--- config.mk ---
export PLATFORM = ihp-sg13g2
export DESIGN_NAME = render_frame_sched_flat
export DESIGN_NICKNAME = d
export VERILOG_FILES = /design/src/rtl/render_frame_sched_pkg.sv /design/src/rtl/render_frame_sched_if.sv /design/src/rtl/render_frame_sched_fb_addr_gen.sv /design/src/rtl/render_frame_sched.sv /design/src/flat_wrapper.sv
export SDC_FILE = /design/constraint.sdc
export NUM_CORES = 1
export LEC_CHECK = 0
export ABC_AREA = 0
export BUFFER_PORTS_ARGS = -buffer_cell sg13g2_buf_2
export CELL_PAD_IN_SITES_DETAIL_PLACEMENT = 1
export CELL_PAD_IN_SITES_GLOBAL_PLACEMENT = 1
export CORE_ASPECT_RATIO = 0.7
export CORE_MARGIN = 24
export CORE_UTILIZATION = 25
export CTS_CLUSTER_DIAMETER = 60
export DETAILED_ROUTE_END_ITERATION = 12
export HOLD_SLACK_MARGIN = 0.15
export PLACE_DENSITY = 0.57
export SLEW_MARGIN = 0
export SYNTH_ARGS = -nofsm -noshare
export SYNTH_HDL_FRONTEND = slang
export SYNTH_HIERARCHICAL = 1
export SYNTH_SLANG_ARGS = --single-unit
--- constraint.sdc ---
create_clock -name clk -period 3.9 [get_ports clk]
set_input_delay 0 -clock clk [delete_from_list [all_inputs] [get_ports clk]]
set_output_delay 0 -clock clk [all_outputs]
set_load 0.005 [all_outputs]
--- src/rtl/render_frame_sched_pkg.sv ---
// render_pkg: shared constants, object indices, scheduler state encoding and
// the framebuffer bounds helper used by the render frame scheduler.
package render_pkg;

  localparam int PX_WIDTH    = 160;
  localparam int PX_HEIGHT   = 120;
  localparam int N_OBJ       = 5;
  localparam int IDLE_MAX    = 1000000;
  localparam int OBJ_TIMEOUT = 65535;

  localparam int                 COLOR_W  = 3;
  localparam logic [COLOR_W-1:0] BG_COLOR = 3'b000;

  // Draw order inside a frame: the four squares, then the player on top.
  localparam logic [2:0] OBJ_SQ0 = 3'd0;
  localparam logic [2:0] OBJ_SQ1 = 3'd1;
  localparam logic [2:0] OBJ_SQ2 = 3'd2;
  localparam logic [2:0] OBJ_SQ3 = 3'd3;
  localparam logic [2:0] OBJ_PL  = 3'd4;

  typedef enum logic [2:0] {
    ST_CLEAR      = 3'd0,
    ST_START_OBJ  = 3'd1,
    ST_WAIT_OBJ   = 3'd2,
    ST_FRAME_DONE = 3'd3,
    ST_IDLE       = 3'd4
  } state_t;

  // True when a signed pixel coordinate lies inside a w x h framebuffer.
  function automatic logic in_bounds(input logic signed [15:0] x,
                                     input logic signed [15:0] y,
                                     input int w, input int h);
    return (int'(x) >= 0) && (int'(x) < w) && (int'(y) >= 0) && (int'(y) < h);
  endfunction

endpackage

--- src/rtl/render_frame_sched_if.sv ---
// render_frame_sched_if: draw-engine handshake plus framebuffer write port.
// master = scheduler side, slave = engines/memory side.
interface render_frame_sched_if;
  import render_pkg::*;

  logic                      obj_start;
  logic [2:0]                obj_sel;
  logic                      obj_done;
  logic                      eng_wr;
  logic signed [15:0]        eng_x;
  logic signed [15:0]        eng_y;
  logic [COLOR_W-1:0]        eng_color;
  logic                      mem_we;
  logic [15:0]               mem_addr;
  logic [COLOR_W-1:0]        mem_data;

  modport master (
    output obj_start, obj_sel, mem_we, mem_addr, mem_data,
    input  obj_done, eng_wr, eng_x, eng_y, eng_color
  );

  modport slave (
    input  obj_start, obj_sel, mem_we, mem_addr, mem_data,
    output obj_done, eng_wr, eng_x, eng_y, eng_color
  );

endinterface

--- src/rtl/render_frame_sched_fb_addr_gen.sv ---
// fb_addr_gen: one registered stage that bounds-checks a pixel request and
// turns it into a linear framebuffer address (y*W + x, plus the back-buffer
// offset when back is set). Out-of-range pixels never reach the memory.
module fb_addr_gen #(
  parameter int PX_WIDTH  = render_pkg::PX_WIDTH,
  parameter int PX_HEIGHT = render_pkg::PX_HEIGHT
) (
  input  logic                           clk,
  input  logic                           rst_n,
  input  logic                           req,
  input  logic signed [15:0]             x,
  input  logic signed [15:0]             y,
  input  logic [render_pkg::COLOR_W-1:0] color,
  input  logic                           back,
  output logic                           we,
  output logic [15:0]                    addr,
  output logic [render_pkg::COLOR_W-1:0] data
);
  import render_pkg::*;

  localparam logic [15:0] FB_WORDS = 16'(PX_WIDTH * PX_HEIGHT);
  localparam logic [15:0] ROW_LEN  = 16'(PX_WIDTH);

  logic        hit_s;
  logic [15:0] lin_s;

  // Bounds check and linear address; only meaningful when hit_s is set.
  always_comb begin
    hit_s = req & in_bounds(x, y, PX_WIDTH, PX_HEIGHT);
    if (back) begin
      lin_s = y * ROW_LEN + x + FB_WORDS;
    end else begin
      lin_s = y * ROW_LEN + x;
    end
  end

  // Output register; address/data hold their last value between writes.
  always_ff @(posedge clk or negedge rst_n) begin
    if (!rst_n) begin
      we   <= 1'b0;
      addr <= 16'd0;
      data <= BG_COLOR;
    end else begin
      we <= hit_s;
      if (hit_s) begin
        addr <= lin_s;
        data <= color;
      end
    end
  end

endmodule

--- src/rtl/render_frame_sched.sv ---
// render_frame_sched: per-frame sequencer CLEAR -> objects 0..N_OBJ-1 ->
// FRAME_DONE -> IDLE. Owns the framebuffer write port: background fill during
// CLEAR, bounds-checked forwarding of the granted engine's pixels otherwise.
// Build option: define RENDER_DBUF_EN for double buffering (buf_sel flips
// each frame, writes go to the back buffer at offset W*H).
module render_frame_sched #(
  parameter int PX_WIDTH    = render_pkg::PX_WIDTH,
  parameter int PX_HEIGHT   = render_pkg::PX_HEIGHT,
  parameter int N_OBJ       = render_pkg::N_OBJ,
  parameter int IDLE_MAX    = render_pkg::IDLE_MAX,
  parameter int OBJ_TIMEOUT = render_pkg::OBJ_TIMEOUT
) (
  input  logic                        clk,
  input  logic                        rst_n,
  input  logic                        enable,
  render_frame_sched_if.master        bus,
  output logic                        frame_busy,
  output logic                        frame_done,
  output logic [15:0]                 frame_cnt,
  output logic                        obj_err,
  output logic                        buf_sel
);
  import render_pkg::*;

  localparam int                TO_W      = $clog2(OBJ_TIMEOUT + 1);
  localparam int                IDLE_W    = $clog2(IDLE_MAX + 1);
  localparam logic [TO_W-1:0]   TO_LAST   = TO_W'(OBJ_TIMEOUT - 1);
  localparam logic [IDLE_W-1:0] IDLE_LAST = IDLE_W'(IDLE_MAX);
  localparam logic [15:0]       X_LAST    = 16'(PX_WIDTH - 1);
  localparam logic [15:0]       Y_LAST    = 16'(PX_HEIGHT - 1);
  localparam logic [2:0]        SEL_LAST  = 3'(N_OBJ - 1);

  state_t              state_r, state_n;
  logic [1:0]          rst_sync_r;
  logic                rst_int_n;
  logic [15:0]         clr_x_r, clr_y_r;
  logic [TO_W-1:0]     wait_cnt_r;
  logic [IDLE_W-1:0]   idle_cnt_r;
  logic [2:0]          obj_sel_r;
  logic                obj_start_r, frame_busy_r, frame_done_r, obj_err_r, buf_sel_r;
  logic [15:0]         frame_cnt_r;
  logic                clr_last_s, advance_s, timeout_s, back_s;
  logic                req_s;
  logic signed [15:0]  req_x_s, req_y_s;
  logic [COLOR_W-1:0]  req_color_s;
  logic                mem_we_s;
  logic [15:0]         mem_addr_s;
  logic [COLOR_W-1:0]  mem_data_s;

  // Reset synchroniser: asserts asynchronously, releases on a clock edge.
  always_ff @(posedge clk or negedge rst_n) begin
    if (!rst_n) rst_sync_r <= 2'b00;
    else        rst_sync_r <= {rst_sync_r[0], 1'b1};
  end
  assign rst_int_n = rst_sync_r[1];

  // State register.
  always_ff @(posedge clk or negedge rst_int_n) begin
    if (!rst_int_n) state_r <= ST_CLEAR;
    else            state_r <= state_n;
  end

  // Next-state logic, object advance (done or timeout) and pixel source mux.
  always_comb begin
    state_n     = state_r;
    advance_s   = 1'b0;
    timeout_s   = 1'b0;
    clr_last_s  = (clr_x_r == X_LAST) && (clr_y_r == Y_LAST);
    req_s       = 1'b0;
    req_x_s     = clr_x_r;
    req_y_s     = clr_y_r;
    req_color_s = BG_COLOR;
    case (state_r)
      ST_CLEAR: begin
        req_s = 1'b1;
        if (clr_last_s) state_n = ST_START_OBJ;
        else            state_n = ST_CLEAR;
      end
      ST_START_OBJ: state_n = ST_WAIT_OBJ;
      ST_WAIT_OBJ: begin
        req_s       = bus.eng_wr;
        req_x_s     = bus.eng_x;
        req_y_s     = bus.eng_y;
        req_color_s = bus.eng_color;
        if (bus.obj_done) begin
          advance_s = 1'b1;
        end else if (wait_cnt_r == TO_LAST) begin
          advance_s = 1'b1;
          timeout_s = 1'b1;
        end else begin
          advance_s = 1'b0;
        end
        if (!advance_s)                  state_n = ST_WAIT_OBJ;
        else if (obj_sel_r == SEL_LAST)  state_n = ST_FRAME_DONE;
        else                             state_n = ST_START_OBJ;
      end
      ST_FRAME_DONE: state_n = ST_IDLE;
      ST_IDLE: begin
        if ((idle_cnt_r == IDLE_LAST) && enable) state_n = ST_CLEAR;
        else                                     state_n = ST_IDLE;
      end
      default: state_n = ST_CLEAR;
    endcase
  end

  // Raster scan for the background fill, rewound whenever CLEAR is left.
  always_ff @(posedge clk or negedge rst_int_n) begin
    if (!rst_int_n) begin
      clr_x_r <= 16'd0;
      clr_y_r <= 16'd0;
    end else if (state_r != ST_CLEAR) begin
      clr_x_r <= 16'd0;
      clr_y_r <= 16'd0;
    end else if (clr_x_r == X_LAST) begin
      clr_x_r <= 16'd0;
      clr_y_r <= (clr_y_r == Y_LAST) ? 16'd0 : clr_y_r + 16'd1;
    end else begin
      clr_x_r <= clr_x_r + 16'd1;
    end
  end

  // Grant timer (per object) and inter-frame idle counter (saturating).
  always_ff @(posedge clk or negedge rst_int_n) begin
    if (!rst_int_n) begin
      wait_cnt_r <= '0;
      idle_cnt_r <= '0;
    end else begin
      wait_cnt_r <= (state_r == ST_WAIT_OBJ && !advance_s) ? wait_cnt_r + 1'b1 : '0;
      if (state_r != ST_IDLE)         idle_cnt_r <= '0;
      else if (idle_cnt_r != IDLE_LAST) idle_cnt_r <= idle_cnt_r + 1'b1;
    end
  end

  // Object selection and registered status outputs, all derived from state_n.
  always_ff @(posedge clk or negedge rst_int_n) begin
    if (!rst_int_n) begin
      obj_sel_r    <= OBJ_SQ0;
      obj_start_r  <= 1'b0;
      frame_busy_r <= 1'b0;
      frame_done_r <= 1'b0;
      frame_cnt_r  <= 16'd0;
      obj_err_r    <= 1'b0;
    end else begin
      if (state_r == ST_WAIT_OBJ && state_n == ST_START_OBJ) obj_sel_r <= obj_sel_r + 3'd1;
      else if (state_r == ST_FRAME_DONE)                     obj_sel_r <= OBJ_SQ0;
      obj_start_r  <= (state_n == ST_START_OBJ);
      frame_busy_r <= (state_n == ST_CLEAR) || (state_n == ST_START_OBJ) ||
                      (state_n == ST_WAIT_OBJ);
      frame_done_r <= (state_n == ST_FRAME_DONE);
      if (state_n == ST_FRAME_DONE) frame_cnt_r <= frame_cnt_r + 16'd1;
      obj_err_r    <= obj_err_r | timeout_s;
    end
  end

`ifdef RENDER_DBUF_EN
  // Front/back swap at the end of every draw phase; draw into the back buffer.
  always_ff @(posedge clk or negedge rst_int_n) begin
    if (!rst_int_n)                   buf_sel_r <= 1'b0;
    else if (state_n == ST_FRAME_DONE) buf_sel_r <= ~buf_sel_r;
  end
  assign back_s = ~buf_sel_r;
`else
  assign buf_sel_r = 1'b0;
  assign back_s    = 1'b0;
`endif

  fb_addr_gen #(
    .PX_WIDTH  (PX_WIDTH),
    .PX_HEIGHT (PX_HEIGHT)
  ) u_addr_gen (
    .clk   (clk),
    .rst_n (rst_int_n),
    .req   (req_s),
    .x     (req_x_s),
    .y     (req_y_s),
    .color (req_color_s),
    .back  (back_s),
    .we    (mem_we_s),
    .addr  (mem_addr_s),
    .data  (mem_data_s)
  );

  assign bus.obj_start = obj_start_r;
  assign bus.obj_sel   = obj_sel_r;
  assign bus.mem_we    = mem_we_s;
  assign bus.mem_addr  = mem_addr_s;
  assign bus.mem_data  = mem_data_s;
  assign frame_busy    = frame_busy_r;
  assign frame_done    = frame_done_r;
  assign frame_cnt     = frame_cnt_r;
  assign obj_err       = obj_err_r;
  assign buf_sel       = buf_sel_r;

endmodule

--- src/flat_wrapper.sv ---
// flat-port wrapper written by rule: the top's interface ports become plain ports
module render_frame_sched_flat import render_pkg::*;
#(
  parameter int PX_WIDTH    = render_pkg::PX_WIDTH,
  parameter int PX_HEIGHT   = render_pkg::PX_HEIGHT,
  parameter int N_OBJ       = render_pkg::N_OBJ,
  parameter int IDLE_MAX    = render_pkg::IDLE_MAX,
  parameter int OBJ_TIMEOUT = render_pkg::OBJ_TIMEOUT
)
  (clk, rst_n, enable, frame_busy, frame_done, frame_cnt, obj_err, buf_sel, bus_obj_start, bus_obj_sel, bus_mem_we, bus_mem_addr, bus_mem_data, bus_obj_done, bus_eng_wr, bus_eng_x, bus_eng_y, bus_eng_color);
  render_frame_sched_if bus_i ();
  input  logic clk;
  input  logic rst_n;
  input  logic enable;
  output logic frame_busy;
  output logic frame_done;
  output logic [15:0] frame_cnt;
  output logic obj_err;
  output logic buf_sel;
  output wire logic [$bits(bus_i.obj_start)-1:0] bus_obj_start;
  output wire logic [$bits(bus_i.obj_sel)-1:0] bus_obj_sel;
  output wire logic [$bits(bus_i.mem_we)-1:0] bus_mem_we;
  output wire logic [$bits(bus_i.mem_addr)-1:0] bus_mem_addr;
  output wire logic [$bits(bus_i.mem_data)-1:0] bus_mem_data;
  input wire logic [$bits(bus_i.obj_done)-1:0] bus_obj_done;
  input wire logic [$bits(bus_i.eng_wr)-1:0] bus_eng_wr;
  input wire logic [$bits(bus_i.eng_x)-1:0] bus_eng_x;
  input wire logic [$bits(bus_i.eng_y)-1:0] bus_eng_y;
  input wire logic [$bits(bus_i.eng_color)-1:0] bus_eng_color;
  assign bus_obj_start = bus_i.obj_start;
  assign bus_obj_sel = bus_i.obj_sel;
  assign bus_mem_we = bus_i.mem_we;
  assign bus_mem_addr = bus_i.mem_addr;
  assign bus_mem_data = bus_i.mem_data;
  assign bus_i.obj_done = bus_obj_done;
  assign bus_i.eng_wr = bus_eng_wr;
  assign bus_i.eng_x = bus_eng_x;
  assign bus_i.eng_y = bus_eng_y;
  assign bus_i.eng_color = bus_eng_color;
  render_frame_sched #(.PX_WIDTH(PX_WIDTH), .PX_HEIGHT(PX_HEIGHT), .N_OBJ(N_OBJ), .IDLE_MAX(IDLE_MAX), .OBJ_TIMEOUT(OBJ_TIMEOUT)) u_core (.clk(clk), .rst_n(rst_n), .enable(enable), .bus(bus_i), .frame_busy(frame_busy), .frame_done(frame_done), .frame_cnt(frame_cnt), .obj_err(obj_err), .buf_sel(buf_sel));
endmodule
==> results of run 1 <==
[placed cells by master (no fill, tap or decap), types with 13 or more instances in the layout]
master,synthesis,final
a21oi_1,33,33
and2_1,15,15
and4_1,14,14
buf_1,26,53
buf_16,2,16
buf_2,12,82
buf_8,7,33
dfrbpq_1,116,116
inv_1,36,48
mux2_1,47,47
nand2_1,59,59
nand2b_1,13,13
nand3_1,30,30
nand4_1,28,28
nor2_1,99,99
nor3_1,15,15
nor4_1,20,20
o21ai_1,41,41
xnor2_1,57,57
xor2_1,46,46
[critical path: stages, from the launching register on]
cell and delay [ns]:
dfrbpq_1 0.21, nand2b_1 0.15, nor2_1 0.33, buf_1 0.27, buf_1 0.21, mux2_1 0.29, and2_1 0.14, o21ai_1 0.11
and3_1 0.22, o21ai_1 0.11, a221oi_1 0.27, or3_2 0.20, nand4_1 0.15, nand3_1 0.08, a21oi_1 0.07, a221oi_1 0.17
mux2_1 0.12
[stage by stage]
step	std cells	utilization	hold slack [ns]
2_1_floorplan	814	-	0.0970
3_3_place_gp	897	0.265	0.173
3_5_place_dp	897	0.265	0.178
4_1_cts	969	0.299	0.151
5_1_grt	969	0.299	0.151
6_report	969	0.299	0.174
[what timing repair did]
| item | 4_1_cts | 5_1_grt |
|---|---|---|
| setup buffers | 0 | 0 |
| hold endpoints to repair | 27 | 0 |
| hold buffers | 11 | 0 |
[power breakdown]
group / total, uW / switching (uW) / internal (uW)
logic: 45.9 / 26.2 / 19.6
registers: 1590 / 1.17 / 1590
clock network: 1740 / 513 / 1220
[sequential cells by signal, indices dropped and copies added, names as in the netlist, 3 cells and up]
signal	cells
u_core/u_addr_gen/data	3
u_core/wait_cnt_r	16
u_core/clr_x_r	16
u_core/state_r	3
u_core/clr_y_r	16
u_core/bus.obj_sel	3
u_core/u_addr_gen/addr	16
u_core/idle_cnt_r	20
u_core/frame_cnt	16
[metal layers]
layer / vias up / routed length [um] / GRT usage
Metal3: 12 / 14600 / 0.0935
Metal4: 0 / 20 / 0
Metal1: 3155 / - / -
Metal5: - / 0 / 0
Metal2: 2786 / 14500 / 0.109
[synthesized netlist by cell type (all sizes together)]
| master | n | area (sq um) |
|---|---|---|
| and2 | 15 | 136 |
| inv | 36 | 196 |
| or4 | 3 | 43.5 |
| and4 | 15 | 220 |
| tiehi | 1 | 7.26 |
| or3 | 7 | 90.7 |
| a21o | 9 | 114 |
| nand2b | 13 | 118 |
| a22oi | 7 | 75.9 |
| xnor2 | 57 | 827 |
| tielo | 1 | 7.26 |
| xor2 | 46 | 668 |
| nor2 | 100 | 729 |
| buf | 52 | 626 |
| o21ai | 41 | 372 |
| or2 | 9 | 81.6 |
| a21oi | 36 | 343 |
| nor4 | 25 | 327 |
| nand3 | 30 | 272 |
| mux2 | 47 | 853 |
| dfrbpq | 116 | 5680 |
| and3 | 11 | 140 |
| a221oi | 7 | 102 |
| nor3 | 20 | 218 |
| nor2b | 11 | 99.8 |
| nand4 | 28 | 305 |
| nand2 | 61 | 450 |
| nand3b | 3 | 38.1 |
[cell type report]
type | count | area [sq um] | area share
Clock buffer | 49 | 1500 | 0.0974
Clock inverter | 12 | 65.3 | 0.00423
Inverter | 36 | 196 | 0.0127
Multi-Input combinational cell | 601 | 6620 | 0.429
Sequential cell | 116 | 5680 | 0.368
Tie cell | 9 | 65.3 | 0.00423
Timing Repair Buffer | 146 | 1310 | 0.0847
[worst max-delay path by stage]
stage | slack, ns | from | cells past startpoint | to
3_3_place_gp | 0.77 | u_core/state_r[2]$_DFF_PN0_ | 16 | u_core/u_addr_gen/addr[15]$_DFFE_PN0P_
2_1_floorplan | 1.07 | u_core/state_r[2]$_DFF_PN0_ | 19 | u_core/u_addr_gen/addr[15]$_DFFE_PN0P_
3_5_place_dp | 0.71 | u_core/state_r[2]$_DFF_PN0_ | 16 | u_core/u_addr_gen/addr[15]$_DFFE_PN0P_
5_1_grt | 0.34 | u_core/state_r[2]$_DFF_PN0_ | 17 | u_core/u_addr_gen/addr[15]$_DFFE_PN0P_
4_1_cts | 0.67 | u_core/state_r[2]$_DFF_PN0_ | 16 | u_core/u_addr_gen/addr[15]$_DFFE_PN0P_
6_report | 0.67 | u_core/state_r[2]$_DFF_PN0_ | 16 | u_core/u_addr_gen/addr[15]$_DFFE_PN0P_
[logic make-up (layout without fill, tap and decap cells)]
kind of cell           Yosys count  count (layout)  share of synthesized area
AO/OA/AOI/OAI                  100             100                     0.0766
flip-flops                     116             116                      0.432
AND/OR/NAND/NOR                351             351                      0.249
other                            2               9                    0.00110
buffers and inverters           88             243                     0.0625
XOR/XNOR                       103             103                      0.114
multiplexers                    47              47                     0.0649
==> flow_summary.ini, run 1 <==
[detailed_routing]
num_vias = 5953
ant_nets = 0
remaining_drc_errors = 0
drt-vias-per-instance = 6.14
wl_mm = 29.1
firstDrtPassIters = 4
drt_iter0_markers = 200
wl_per_cell_um = 30.0

[clock_network]
clk_pin_slew_ns = 0.02
clk_root_buffer_cell = buf_8
total_number_of_clock_tree_sinks = 116
cts_resized = 0
htree_num_levels = 5
cts_tree = done
cts-buffers-inserted = 49
insertion_delay_ns = 0.37
clock_tree.buffer_depth = 3

[global_route]
initial_antenna_violation_count = 0
grt_remaining_overflow = 0
groute.usage.overall = 0.0503
first_global_vias = 6652
maximum_number_of_pins_on_one_net_before_global_route_repair = 17
first_pass_grt_wire_length_mm = 45.6

[worst_setup_path]
r2r.worst_path.cells = 16
arrival_ns = 3.48
cp.required_ns = 4.15
crit_path_max_fanout = 8
timing.reg2reg.setup_slack_ns = 0.67
endpoint_kind = flop
worstReg2RegStart = u_core/state_r[2]$_DFF_PN0_
crit_type = reg2reg
capturing_point_of_the_worst_reg2reg_path = u_core/u_addr_gen/addr[15]$_DFFE_PN0P_
worstSetupStartpointType = flop

[die]
initial_utilization = 0.254
ioPinCount = 84
std_cell_rows = 50
core_area_sq_um = 51700
design.die.area_sq_um = 77200
fp.dieW_um = 322
fp.dieH_um = 240
n_tap_cell = 0

[finish]
final_design_area_no_fill_sq_um = 15400
nNetsFinal = 999
num_antenna_cells = 0
area_growth_syn_to_layout_pct = 17.5
layout-drive-gt1-share = 0.154
filler_cell_count = 3691

[power]
p_leak_uw = 2.28
power.density_nw_per_um2 = 219
power.ir.vdd_worst_uv = 3470
design_power_total_uw = 3370

[timing]
finalHoldViolCount = 0
worstMarginPinSlew_ns = 0.511
final.period_utilization = 0.828
unrepaired_setup_endpoints_after_global_routing = false
post-route-min-period_ns = 3.23
timing_max_transition_violations_final = 0
max_slew_margin = 0.796
final_clock_skew_ns = 0.00779
setup_violations = 0
max_freq_ghz = 0.310
drv_fanout = 1
totalNegativeSetupSlack_ns = 0
setup_slack_ns = 0.669

[place]
post_dp_hpwl_mm = 22.5
place_ws_ns = 0.709
placement.cell_area_sq_um = 13700
place.port_buffers = 82
gp_routability_congestion = 0.500

[hold_path]
hold_class = in2async

[synth]
yosysSeqAreaShare = 0.432
post_synthesis_cell_area_sq_um = 13100
synth_cell_type_count = 39
synth-warning-count = 5
syn-instance-count = 807
avgSynthCellArea_sq_um = 16.3
synth_seq_cells = 116

[run_status]
violations = fanout limit
outcome = complete, but fails checks

[flow_run]
max-cap-violations = 0
(Power assumes the default switching activity.)
==> inputs of run 2 (changes only) <==
- clock period: 3.9 -> 3.4 ns (I/O delays scaled with it)
==> run 2 against run 1 <==
Net effect:
- the run still ends with fanout limit unresolved
- via count up 0.17%
- wire length decreased by 0.11%
- cell count up 0.93%
- clock skew shrank 0.0019 ns
- fmax increased by 4.2%
- critical path type unchanged
- largest power group unchanged
==> flow_summary.ini, run 2 (synthesis results as in run 1) <==
[run_status]
outcome = complete, but fails checks
violations = fanout limit

[power]
power.switching_uw = 617
pwr-share-clk = 0.514
power_switching_share = 0.159
comb_power_share = 0.014
p_leak_uw = 2.26
design_power_total_uw = 3870
power.sequential.fraction = 0.471
power.ir.vdd_worst_uv = 4210
power.density_nw_per_um2 = 249
p_int_uw = 3250

[global_route]
groute.usage.overall = 0.0501
maximum_number_of_pins_on_one_net_before_global_route_repair = 17
first_global_vias = 6681
first_pass_grt_wire_length_mm = 45.3
grt_remaining_overflow = 0
initial_antenna_violation_count = 0

[timing]
totalNegativeSetupSlack_ns = 0
holdWs_ns = 0.190
drv_fanout = 1
setup_slack_ns = 0.300
post-route-min-period_ns = 3.10
setup_violations = 0
finalHoldViolCount = 0
max_freq_ghz = 0.323
unrepaired_setup_endpoints_after_global_routing = false
worstMarginPinSlew_ns = 0.469
final_clock_skew_ns = 0.00590
timing_max_transition_violations_final = 0
final.period_utilization = 0.912
max_slew_margin = 0.813

[clock_network]
clock_tree.buffer_depth = 3
ctsHoldBuffers = 13
post-cts-setup-buffer-count = 0
insertion_delay_ns = 0.37
cts_resized = 0
clk_root_buffer_cell = buf_8
htree_num_levels = 5
cts_tree = done
total_number_of_clock_tree_sinks = 116
clk_pin_slew_ns = 0.03
cts-buffers-inserted = 49

[detailed_routing]
wl_mm = 29.1
remaining_drc_errors = 0
drt_iter0_markers = 209
wl_per_cell_um = 29.7
firstDrtPassIters = 6
ant_nets = 0
dr_wl_metal4_um = 84
num_vias = 5963
wl_metal3_mm = 14.5
wl_metal2_mm = 14.5
drt-vias-per-instance = 6.10

[die]
fp.dieH_um = 240
design.die.area_sq_um = 77200
initial_utilization = 0.254
ioPinCount = 84
fp.dieW_um = 322
n_tap_cell = 0
core_area_sq_um = 51700
std_cell_rows = 50

[worst_setup_path]
cp.required_ns = 3.65
crit_type = reg2reg
crit_path_max_fanout = 8
endpoint_kind = flop
arrival_ns = 3.35
worstSetupStartpointType = flop
worstReg2RegStart = u_core/state_r[2]$_DFF_PN0_
capturing_point_of_the_worst_reg2reg_path = u_core/u_addr_gen/addr[15]$_DFFE_PN0P_
r2r.worst_path.cells = 16
timing.reg2reg.setup_slack_ns = 0.30

[finish]
layout-drive-gt1-share = 0.153
num_antenna_cells = 0
area_growth_syn_to_layout_pct = 18.3
max_flop_register = u_core/idle_cnt_r
nNetsFinal = 1008
filler_cell_count = 3722
layout.cells.most_common_list = 116 x dfrbpq_1, 99 x nor2_1, 82 x buf_2, 59 x nand2_1, 58 x buf_1
largest_reg_flops = 20
register_area_sq_um = 5680
mostFrequentLayoutCell = dfrbpq_1
multiInputGateArea_sq_um = 6620

[place]
place.port_buffers = 82
place_ws_ns = 0.300
post_dp_hpwl_mm = 22.5
gp_routability_congestion = 0.503

[hold_path]
worst_hold_path.num_cells = 0
timing.hold.worst_endpoint = u_core/rst_sync_r[1]$_DFF_PN0_
hold_class = reg2reg
min_from = u_core/rst_sync_r[0]$_DFF_PN0_

[flow_run]
max-cap-violations = 0
[run 2: cell types whose count changed in the layout (fill, tap and decap cells not counted), sizes merged]
cell,previous run,this run
buf,184,190
dlygate4sd3,11,14
[run 2: final cells by class]
cell class                      count  area share
Inverter                           36      0.0126
Clock buffer                       49      0.0968
Clock inverter                     12     0.00420
Tie cell                            9     0.00420
Multi-Input combinational cell    601       0.426
Sequential cell                   116       0.366
Timing Repair Buffer              155      0.0906
[run 2: how the worst max path moves through the flow]
stage | start | to | slack (ns) | cells after the start
finish | u_core/state_r[2]$_DFF_PN0_ | u_core/u_addr_gen/addr[15]$_DFFE_PN0P_ | 0.30 | 16
global route | u_core/state_r[2]$_DFF_PN0_ | u_core/u_addr_gen/addr[15]$_DFFE_PN0P_ | 0.002 | 15
CTS | u_core/state_r[2]$_DFF_PN0_ | u_core/u_addr_gen/addr[15]$_DFFE_PN0P_ | 0.29 | 16
detailed placement | u_core/state_r[2]$_DFF_PN0_ | u_core/u_addr_gen/addr[15]$_DFFE_PN0P_ | 0.30 | 16
global placement | u_core/state_r[2]$_DFF_PN0_ | u_core/u_addr_gen/addr[15]$_DFFE_PN0P_ | 0.41 | 16
floorplan | u_core/state_r[2]$_DFF_PN0_ | u_core/u_addr_gen/addr[15]$_DFFE_PN0P_ | 0.57 | 19
[run 2: stage by stage]
step,utilization,cell area [sq um],instances
after floorplan,-,13200,814
after global placement,0.266,13700,903
after detailed placement,0.266,13700,903
after CTS,0.300,15500,977
after global routing,0.301,15500,978
final,0.301,15500,978
[run 2: critical path, stage by stage (launching register included)]
cell and delay [ns]:
dfrbpq_1 0.21, nand2b_1 0.15, nor2_1 0.26, buf_1 0.20, mux2_1 0.24, buf_1 0.16
nand2_2 0.06, xnor2_1 0.26, and4_2 0.31, a21oi_2 0.05, a221oi_1 0.29, or3_2 0.21
nand4_1 0.15, nand3_1 0.08, a21oi_1 0.07, a221oi_1 0.16, mux2_1 0.12
[run 2: power by group through the flow]
stage	sequential (uW)	clock [uW]	combinational [uW]
6_report	1820	1990	54.9
5_1_grt	1820	2100	61.1
3_3_place_gp	1840	0	46.6
4_1_cts	1820	2020	55.4
3_5_place_dp	1840	0	46.0
2_1_floorplan	1860	0	3.78
[run 2: layer usage]
metal | GRT usage | vias up | share of wire
Metal5 | 0 | - | 0
Metal4 | 0 | 0 | 0.0029
Metal3 | 0.0926 | 21 | 0.50
Metal2 | 0.109 | 2768 | 0.50
Metal1 | - | 3174 | -
==> inputs of run 3 (changes only) <==
- ABC_CLOCK_PERIOD_IN_PS: default -> 3400
- CORE_UTILIZATION: 25 -> 48
- PLACE_DENSITY: 0.57 -> 0.92
==> run 3 against run 2 <==
Net effect:
- the flow still finishes with violations (fanout limit)
- die area fell by 41%
- via count rose by 15%
- sequential power barely moved
- fmax fell by 2.5%
- worst hold slack improved by 0.012 ns
- register-to-register slack got worse by 0.08 ns
- clock-buffer cell count did not move
- worst setup slack got worse by 0.078 ns
- clock power barely moved
- clock skew rose by 0.010 ns
==> flow_summary.ini, run 3 (synthesis results as in run 1) <==
[worst_setup_path]
arrival_ns = 3.42
crit_type = reg2reg
endpoint_kind = flop
crit_path_max_fanout = 8
capturing_point_of_the_worst_reg2reg_path = u_core/u_addr_gen/addr[15]$_DFFE_PN0P_
worstReg2RegStart = u_core/state_r[1]$_DFF_PN0_
cp.required_ns = 3.64
r2r.worst_path.cells = 18
timing.reg2reg.setup_slack_ns = 0.22
worstSetupStartpointType = flop

[clock_network]
htree_num_levels = 5
clk_root_buffer_cell = buf_8
total_number_of_clock_tree_sinks = 116
insertion_delay_ns = 0.38
cts_tree = done
cts-buffers-inserted = 49
clk_pin_slew_ns = 0.03
clock_tree.buffer_depth = 3

[place]
gp_routability_congestion = 0.517
place_ws_ns = 0.365
placement.cell_area_sq_um = 13700
post_dp_hpwl_mm = 21.1
place.port_buffers = 82

[die]
initial_utilization = 0.502
n_tap_cell = 0
ioPinCount = 84
design.die.area_sq_um = 45800
std_cell_rows = 35
fp.dieW_um = 246
core_area_sq_um = 26200
fp.dieH_um = 186

[hold_path]
timing.hold.worst_endpoint = u_core/u_addr_gen/addr[7]$_DFFE_PN0P_
hold_class = in2reg
min_from = bus_eng_x[7]
worst_hold_path.num_cells = 5

[detailed_routing]
num_vias = 6879
ant_nets = 0
wl_per_cell_um = 35.3
firstDrtPassIters = 5
drt-vias-per-instance = 7.03
drt_iter0_markers = 618
wl_mm = 34.6
remaining_drc_errors = 0

[timing]
setup_violations = 0
drv_fanout = 1
finalHoldViolCount = 0
totalNegativeSetupSlack_ns = 0
final_clock_skew_ns = 0.0159
final.period_utilization = 0.935
worstMarginPinSlew_ns = 0.454
max_freq_ghz = 0.315
post-route-min-period_ns = 3.18
setup_slack_ns = 0.222
timing_max_transition_violations_final = 0
max_slew_margin = 0.819

[finish]
layout-drive-gt1-share = 0.155
layout.cells.most_common_list = 116 x dfrbpq_1, 98 x nor2_1, 84 x buf_2, 59 x nand2_1, 59 x buf_1
final_design_area_no_fill_sq_um = 15500
filler_cell_count = 1692
area_growth_syn_to_layout_pct = 18.3
num_antenna_cells = 0
max_flop_register = u_core/idle_cnt_r
nNetsFinal = 1009
mostFrequentLayoutCell = dfrbpq_1
largest_reg_flops = 20

[power]
power.sequential.fraction = 0.470
power_switching_share = 0.162
power.switching_uw = 629
p_int_uw = 3250
power.density_nw_per_um2 = 250
pwr-share-clk = 0.516
power.ir.vdd_worst_uv = 3990
comb_power_share = 0.014
p_leak_uw = 0.656

[global_route]
first_global_vias = 6977
initial_antenna_violation_count = 0
grt_remaining_overflow = 0
maximum_number_of_pins_on_one_net_before_global_route_repair = 17
groute.usage.overall = 0.0995
first_pass_grt_wire_length_mm = 52.4

[run_status]
outcome = complete, but fails checks
violations = fanout limit

[flow_run]
max-cap-violations = 0
==> run 3: what timing repair did <==
| item | CTS | global route |
|---|---|---|
| resized for setup | 0 | 2 |
| hold buffers | 13 | 0 |
| setup endpoints to repair | 0 | 1 |
| setup buffers | 0 | 4 |
| hold endpoints to repair | 19 | 0 |
==> run 3: power groups by stage <==
stage / registers [uW] / logic (uW) / clock network (uW)
6_report: 1820 / 55.8 / 2000
2_1_floorplan: 1860 / 3.78 / 0
4_1_cts: 1820 / 53.9 / 2000
3_5_place_dp: 1840 / 43.1 / 0
3_3_place_gp: 1840 / 43.0 / 0
5_1_grt: 1820 / 60.4 / 2090
==> run 3: cell type report <==
type / instances / area, sq um / share of cell area
inverter: 36 / 196 / 0.0126
clock buffer: 49 / 1500 / 0.0968
clock inverter: 12 / 65.3 / 0.00420
tie: 9 / 65.3 / 0.00420
timing repair buffer: 156 / 1400 / 0.0902
multi-input combinational: 601 / 6630 / 0.426
sequential: 116 / 5680 / 0.366
==> run 3: worst max path at each step <==
stage	cells after the start	end	start
2_1_floorplan	19	u_core/u_addr_gen/addr[15]$_DFFE_PN0P_	u_core/state_r[2]$_DFF_PN0_
3_3_place_gp	17	u_core/u_addr_gen/addr[15]$_DFFE_PN0P_	u_core/state_r[2]$_DFF_PN0_
4_1_cts	17	u_core/u_addr_gen/addr[15]$_DFFE_PN0P_	u_core/state_r[1]$_DFF_PN0_
3_5_place_dp	17	u_core/u_addr_gen/addr[15]$_DFFE_PN0P_	u_core/state_r[2]$_DFF_PN0_
6_report	18	u_core/u_addr_gen/addr[15]$_DFFE_PN0P_	u_core/state_r[1]$_DFF_PN0_
5_1_grt	18	u_core/u_addr_gen/addr[15]$_DFFE_PN0P_	u_core/state_r[1]$_DFF_PN0_
==> run 3: through the flow <==
step           power (uW)  std cells  utilization  hold slack, ns
2_1_floorplan        1860        814            -          0.0970
3_3_place_gp         1880        901        0.525           0.177
3_5_place_dp         1880        901        0.525           0.177
4_1_cts              3870        975        0.593           0.166
5_1_grt              3970        979        0.594           0.199
6_report             3880        979        0.594           0.201
==> run 3: critical path: stages, from the launching register on <==
cell and delay (ns):
dfrbpq_1 0.24, nand2b_1 0.15, nor2_2 0.15, buf_2 0.18, nand2_1 0.08, o21ai_1 0.13, buf_1 0.19, buf_1 0.19
inv_1 0.12, nor4_1 0.16, or3_1 0.14, a21oi_1 0.09, xnor2_1 0.21, xnor2_1 0.23, nand4_1 0.21, nand3_1 0.12
a21oi_1 0.10, a221oi_1 0.21, mux2_1 0.15
==> run 3: metal layers <==
layer | vias up | track usage | wire, um
Metal5 | - | 0.000521 | 179
Metal4 | 19 | 0.0134 | 2840
Metal3 | 366 | 0.140 | 13800
Metal2 | 3317 | 0.261 | 17800
Metal1 | 3177 | - | -
